--- src/rtl/shift_add_mult.sv ---
// Sequential unsigned shift-add multiplier: one partial product per clock on an A:Q pair.
// Start/busy/done handshake matches the restoring divider so controllers can swap them.
module shift_add_mult #(
   parameter int WIDTH = 4
) (
   input  logic               clk,
   input  logic               rst,
   input  logic               start,
   input  logic [WIDTH-1:0]   multiplicand,
   input  logic [WIDTH-1:0]   multiplier,
   output logic [2*WIDTH-1:0] product,
   output logic               busy,
   output logic               done
);

   localparam int CW = $clog2(WIDTH + 1);

   typedef enum logic [1:0] {IDLE, CALC, DONE} state_t;

   state_t           state, state_next;
   logic [WIDTH-1:0] m, a, q;
   logic             c;
   logic [CW-1:0]    count;
   logic [WIDTH:0]   sum;
   logic [WIDTH-1:0] a_shift, q_shift;
   logic             last_iter;

   // Conditional add that keeps the carry-out as the top bit of the result.
   function automatic logic [WIDTH:0] add_step(input logic             cin,
                                               input logic [WIDTH-1:0] acc,
                                               input logic [WIDTH-1:0] addend,
                                               input logic             sel);
      logic [WIDTH-1:0] gated;
      gated = sel ? addend : '0;
      return {cin, acc} + {1'b0, gated};
   endfunction

   always_comb begin
      sum       = add_step(c, a, m, q[0]);
      a_shift   = sum[WIDTH:1];
      q_shift   = {sum[0], q[WIDTH-1:1]};
      last_iter = (count == CW'(1));
   end

   always_ff @(posedge clk) begin
      if (rst) state <= IDLE;
      else     state <= state_next;
   end

   always_comb begin
      state_next = state;
      busy       = 1'b0;
      done       = 1'b0;
      case (state)
         IDLE: if (start) state_next = CALC;
         CALC: begin
            busy = 1'b1;
            if (last_iter) state_next = DONE;
         end
         DONE: begin
            done       = 1'b1;
            state_next = IDLE;
         end
         default: state_next = IDLE;
      endcase
   end

   always_ff @(posedge clk) begin
      if (rst) begin
         m       <= '0;
         a       <= '0;
         q       <= '0;
         c       <= 1'b0;
         count   <= '0;
         product <= '0;
      end else begin
         case (state)
            IDLE: if (start) begin
               m     <= multiplicand;
               q     <= multiplier;
               a     <= '0;
               c     <= 1'b0;
               count <= CW'(WIDTH);
            end
            CALC: begin
               // Carry was folded into a_shift; the shift leaves C clear.
               a     <= a_shift;
               q     <= q_shift;
               c     <= 1'b0;
               count <= count - 1'b1;
               if (last_iter) product <= {a_shift, q_shift};
            end
            default: ;
         endcase
      end
   end

endmodule
--- config.mk ---
export PLATFORM = ihp-sg13g2
export DESIGN_NAME = shift_add_mult
export DESIGN_NICKNAME = d
export VERILOG_FILES = /design/src/rtl/shift_add_mult.sv
export SDC_FILE = /design/constraint.sdc
export NUM_CORES = 1
export LEC_CHECK = 0
export BUFFER_PORTS_ARGS = -buffer_cell sg13g2_buf_2
export CORE_MARGIN = 20
export CORE_UTILIZATION = 56
export DETAILED_ROUTE_END_ITERATION = 10
export GPL_TIMING_DRIVEN = 0
export PLACE_DENSITY_LB_ADDON = 0.1
export SLEW_MARGIN = 20
export SYNTH_ARGS = -nofsm -noshare
export SYNTH_HDL_FRONTEND = slang
export SYNTH_SLANG_ARGS = --single-unit
--- constraint.sdc ---
create_clock -name clk -period 1.2 [get_ports clk]
set_input_delay 0.18 -clock clk [delete_from_list [all_inputs] [get_ports clk]]
set_output_delay 0.18 -clock clk [all_outputs]
set_load 0.01 [all_outputs]
==> results of run 1 <==
## worst max-delay path by stage
stage                   from    endpoint  slack, ps
global placement    state[1]  product[6]         60
global route        state[0]        a[0]          8
CTS                 state[0]        m[2]          3
floorplan               a[0]        a[3]        250
detailed placement  state[1]  product[6]        -70
finish              state[0]    count[0]         80
## what timing repair did
| action | in CTS | in global routing |
|---|---|---|
| setup buffers | 1 | 4 |
| setup endpoints to repair | 6 | 16 |
| resized for setup | 2 | 3 |
| pin swaps | 2 | 1 |
| hold endpoints to repair | 0 | 0 |
| hold buffers | 0 | 0 |
| cloned | 0 | 0 |
## layer usage
metal | up-vias | part of all wire | track usage
Metal4 | 3 | 0.037 | 0
Metal5 | - | 0.0056 | 0
Metal3 | 34 | 0.40 | 0.0850
Metal2 | 522 | 0.56 | 0.162
Metal1 | 651 | - | -
## area by class of cell
type                    count  area, µm²
repair buffers             31        269
tie cells                  25        181
clock inverters             3       16.3
fillers                   188       1030
inverters                  11       61.7
plain buffers               5       39.9
multi-input cells         112       1080
flip-flops and latches     25       1220
clock buffers               5       45.4
## synthesized netlist by cell type, drive strengths merged
cell type and count:
nor3 10, xor2 1, nand2 26, nand4 1
mux2 1, or4 1, nand3 6, dfrbpq 25
a22oi 3, a21oi 15, and3 3, tiehi 1
or2 2, xnor2 3, nand2b 3, and2 2
buf 5, a21o 6, or3 1, o21ai 10
nor4 2, a221oi 3, nor2 10, nor2b 3
inv 11
## logic make-up (layout without fill, tap and decap cells)
family,Yosys count,count (layout),synth area share
AOI/OAI and AO/OA,37,37,0.158
xor gates and xnor gates,4,4,0.0241
buffers and inverters,16,55,0.0422
DFF,25,25,0.509
muxes,1,1,0.00754
other,1,25,0.00302
and+or+nand+nor,70,70,0.256
## registers in the layout, summed over array words and instances (netlist names)
signal   count
a            4
count        3
m            4
product      8
q            4
state        2
## through the flow
| step | setup WS, ps | TNS [ps] | power, mW | hold WS (ps) | instances |
|---|---|---|---|---|---|
| finish | 78.8 | 0 | 1.61 | 137 | 217 |
| global route | 8.43 | 0 | 1.67 | 115 | 217 |
| CTS | 3.41 | 0 | 1.61 | 126 | 213 |
| detailed placement | -70.9 | -94.6 | 1.36 | 279 | 204 |
| global placement | 63.9 | 0 | 1.34 | 275 | 198 |
| floorplan | 252 | 0 | 1.30 | 273 | 178 |
## power breakdown
part | switching [mW] | internal [mW]
clock | 0.176 | 0.0914
sequential | 0.0231 | 1.16
combinational | 0.0916 | 0.0626
total | 0.290 | 1.32
## worst max-delay path: cells and delay by family, from the launching register on
family | cells | cell delay [ps]
and+or+nand+nor | 1 | 60
AOI/OAI and AO/OA | 2 | 230
DFF | 1 | 210
buffers and inverters | 4 | 490
## cells in the final DEF, fill, tap and decap left out, drive strengths merged, types with 2 or more instances in the layout
master  instances
nor2b           3
dfrbpq         25
nand2          26
and3            3
a21o            6
inv            14
xnor2           3
buf            41
and2            2
nor3           10
a22oi           3
tiehi          25
nor2           10
or2             2
a21oi          15
nand2b          3
nand3           6
o21ai          10
a221oi          3
nor4            2
==> reports/results.ini, run 1 <==
[outcome]
status = finished clean

[critical_path]
crit_fanout = 8
ff2ff_path_depth = 7
cp-start-kind = flip-flop
crit_arrival_ps = 1210
worst_ep_required_time_ps = 1290
worst_r2r_endpoint = count[0]
critPathKind = flip-flop to flip-flop
crit_chain = buf_2 -> buf_1 -> o21ai_1 -> buf_2 -> buf_2 -> a21oi_1 -> nor2_1
timing.rr.start = state[0]
r2r_slack_ps = 80
critPathMostFrequentCell = buf_2
slowest_stage = dfrbpq_1
max_stage_delay_ps = 210
endpoint_kind = flip-flop

[cts]
htreeDepth = 2
clockBufferDepth = 2
cts.sinks = 25
clk_pin_slew_ps = 80
insertion_delay_ps = 210
cts-root-buf = buf_2
cts_inserted_buffers = 5
cts_tree = built

[place]
gp_congestion = 0.488
dp_hpwl_mm = 3.43
numPortBuffers = 20
place_area_um2 = 2810

[drt]
drt_wl_total_mm = 4.46
routed_via_density = 5.58
ant_nets = 0
dr.pass1.iters = 4
drc_errors = 0
vias = 1210
wl_per_cell_um = 20.5
metal2_length_mm = 2.49
wl_metal4_um = 165
drt_iter0_markers = 111
metal3_wirelength_mm = 1.77

[global_route]
grt_overflow = 0
grt_pass1_vias = 1180
grt_max_degree = 9
grt_pass1_wl_mm = 7.04
track_usage = 0.0592
antenna_found_initial = 0

[yosys]
synth_top_area_cell = dfrbpq_1
ys_types = 30
synth.top_cell.area_share = 0.509
syn_area_per_cell_um2 = 15.6
netlist_area_um2 = 2410
ys_warn_count = 1
ys_seq_area_frac = 0.509
synth_area_leaders = dfrbpq_1 51%, nand2_1 7.5%, a21oi_1 5.7%
syn_inst = 154
synth-seq-cells = 25

[timing]
setup-violations-final = 0
slew_headroom = 0.914
drv_slew = 0
hold_viol_final = 0
fmax_ghz = 0.892
fin_crit_sh = 0.934
drv_fanout = 0
worst_slew_pin_slew_ps = 217
clock_skew_ps = 4.66
rsz0062_at_grt = no
min_period_ps = 1120

[floorplanning]
die_h_um = 106
num_tap_cells = 0
die_w_um = 106
core_region_area_um2 = 3950
ioPinCount = 21
die-area_um2 = 11100
floorplan.initialDensity = 0.609
rows = 16

[min_path]
whs_endpoint = m[1]
min_path_cells = 3
min_from = multiplicand[1]
hold_path.class = primary input to flip-flop

[layout]
syn2layout_area_growth_pct = 21.4
nets = 227
finish.utilization = 0.740
final_cell_area_um2 = 2920
drive_gt1_frac = 0.175
antenna_cells = 0

[job]
cap_violations = 0

[pwr]
leakage_nw = 77.9
p_per_area_nw_per_um2 = 550
irDropWorstVdd_uv = 4080

Note: power is estimated with default switching activity, not from simulation.
==> run 2: changes to the inputs <==
Settings changed: CELL_PAD_IN_SITES_DETAIL_PLACEMENT set to 1, CELL_PAD_IN_SITES_GLOBAL_PLACEMENT set to 1, CORE_UTILIZATION 56 to 44.
==> run 2 against run 1 <==
Effect of this change: critical path depth down 1; sequential cell count unchanged; register-to-register slack better by 20 ps; setup slack better by 22 ps; sequential share of layout area down 0.41 points; clock power up 27%; global-route usage down 0.084 points; first-iteration DRC count down 21%; die area up 17%; final cell count down 0.46%; power up 5.3%; largest cell class unchanged.
==> reports/results.ini, run 2 (synthesis results as in run 1) <==
[place]
placed_cells = 204
numPortBuffers = 20
dp_hpwl_mm = 4.00
place_area_um2 = 2810
gp_congestion = 0.479

[cts]
clk_pin_slew_ps = 50
cts-root-buf = buf_4
cts.sinks = 25
cts_tree = built
cts_hold_buf = 0
htreeDepth = 2
insertion_delay_ps = 190
clockBufferDepth = 2
cts_inserted_buffers = 5

[drt]
wl_per_cell_um = 24.4
dr.pass1.iters = 4
drt_iter0_markers = 88
ant_nets = 0
drt_wl_total_mm = 5.28
vias = 1211
routed_via_density = 5.61
drc_errors = 0

[layout]
drive_gt1_frac = 0.185
regMostFlops = product
layout.area.seq_um2 = 1220
syn2layout_area_growth_pct = 22.6
finish.utilization = 0.590
final_cell_mix = 27 x buf_2, 25 x dfrbpq_1, 25 x tiehi
largest_register_ffs = 8
nets = 226
final_cells = 216
nFillCells = 360
final_cell_area_um2 = 2950
final_common_cell = buf_2
multi_input_area_um2 = 1080
antenna_cells = 0

[timing]
fmax_ghz = 0.910
min_period_ps = 1100
rsz0062_at_grt = no
drv_slew = 0
slew_headroom = 0.917
setup-violations-final = 0
drv_fanout = 0
clock_skew_ps = 6.44
fin_crit_sh = 0.916
worst_slew_pin_slew_ps = 209
hold_viol_final = 0

[floorplanning]
num_tap_cells = 0
core_region_area_um2 = 5000
floorplan.initialDensity = 0.481
ioPinCount = 21
die_h_um = 114
die-area_um2 = 13000
rows = 18
die_w_um = 114

[job]
cap_violations = 0

[global_route]
grt_pass1_vias = 1233
grt_pass1_wl_mm = 8.02
antenna_found_initial = 0
grt_overflow = 0
grt_max_degree = 9
track_usage = 0.0584

[pwr]
leakage_nw = 116
p_per_area_nw_per_um2 = 574
irDropWorstVdd_uv = 5090

[critical_path]
endpoint_kind = flip-flop
crit_arrival_ps = 1140
worst_ep_required_time_ps = 1240
crit_fanout = 8
critPathKind = flip-flop to flip-flop
cp-start-kind = flip-flop

[min_path]
hold_path.class = primary input to flip-flop

[outcome]
status = finished clean

run 2: worst paths after layout:
check	slack (ps)	startpoint	depth (start not counted)	endpoint
setup / recovery	100	state[0]	6	q[1]
hold / removal	160	multiplicand[1]	3	m[1]
setup reg to reg	100	state[0]	6	q[1]
hold reg to reg	300	product[2]	2	product[2]
run 2: final cells by class:
cell class | instances | area share
clock buffer | 5 | 0.0246
timing repair buffer | 30 | 0.0916
clock inverter | 3 | 0.00554
sequential | 25 | 0.415
buffer | 5 | 0.0135
tie | 25 | 0.0615
inverter | 11 | 0.0209
multi-input combinational | 112 | 0.367
run 2: routing by layer:
| layer | global-route usage | up-vias | wire [µm] |
|---|---|---|---|
| Metal2 | 0.164 | 539 | 3080 |
| Metal3 | 0.0784 | 27 | 1980 |
| Metal5 | 0 | - | 0 |
| Metal1 | - | 645 | - |
| Metal4 | 0.00264 | 0 | 222 |
run 2: worst max-delay path: stages, from the launching register on:
cell,delay [ps]
dfrbpq_1,200
buf_2,100
buf_2,120
o21ai_1,100
buf_2,120
buf_2,130
a221oi_1,190
run 2: what timing repair did:
item                                    4_1_cts  5_1_grt
pin swaps                                     2        2
setup buffers                                 2        2
gates resized for setup                       3        3
endpoints found under the setup margin       18       17
run 2: per-stage QoR:
step	worst slack [ps]	total power, mW	hold slack, ps	setup TNS [ps]
2_1_floorplan	252	1.30	273	0
3_3_place_gp	28.4	1.34	275	0
3_5_place_dp	-156	1.36	282	-484
4_1_cts	0.593	1.70	155	0
5_1_grt	4.22	1.76	158	0
6_report	101	1.69	163	0
run 2: where the power goes:
group	internal, mW	switching [mW]	total, mW
combinational	0.0636	0.0971	0.161
sequential	1.17	0.0226	1.19
clock	0.161	0.176	0.338
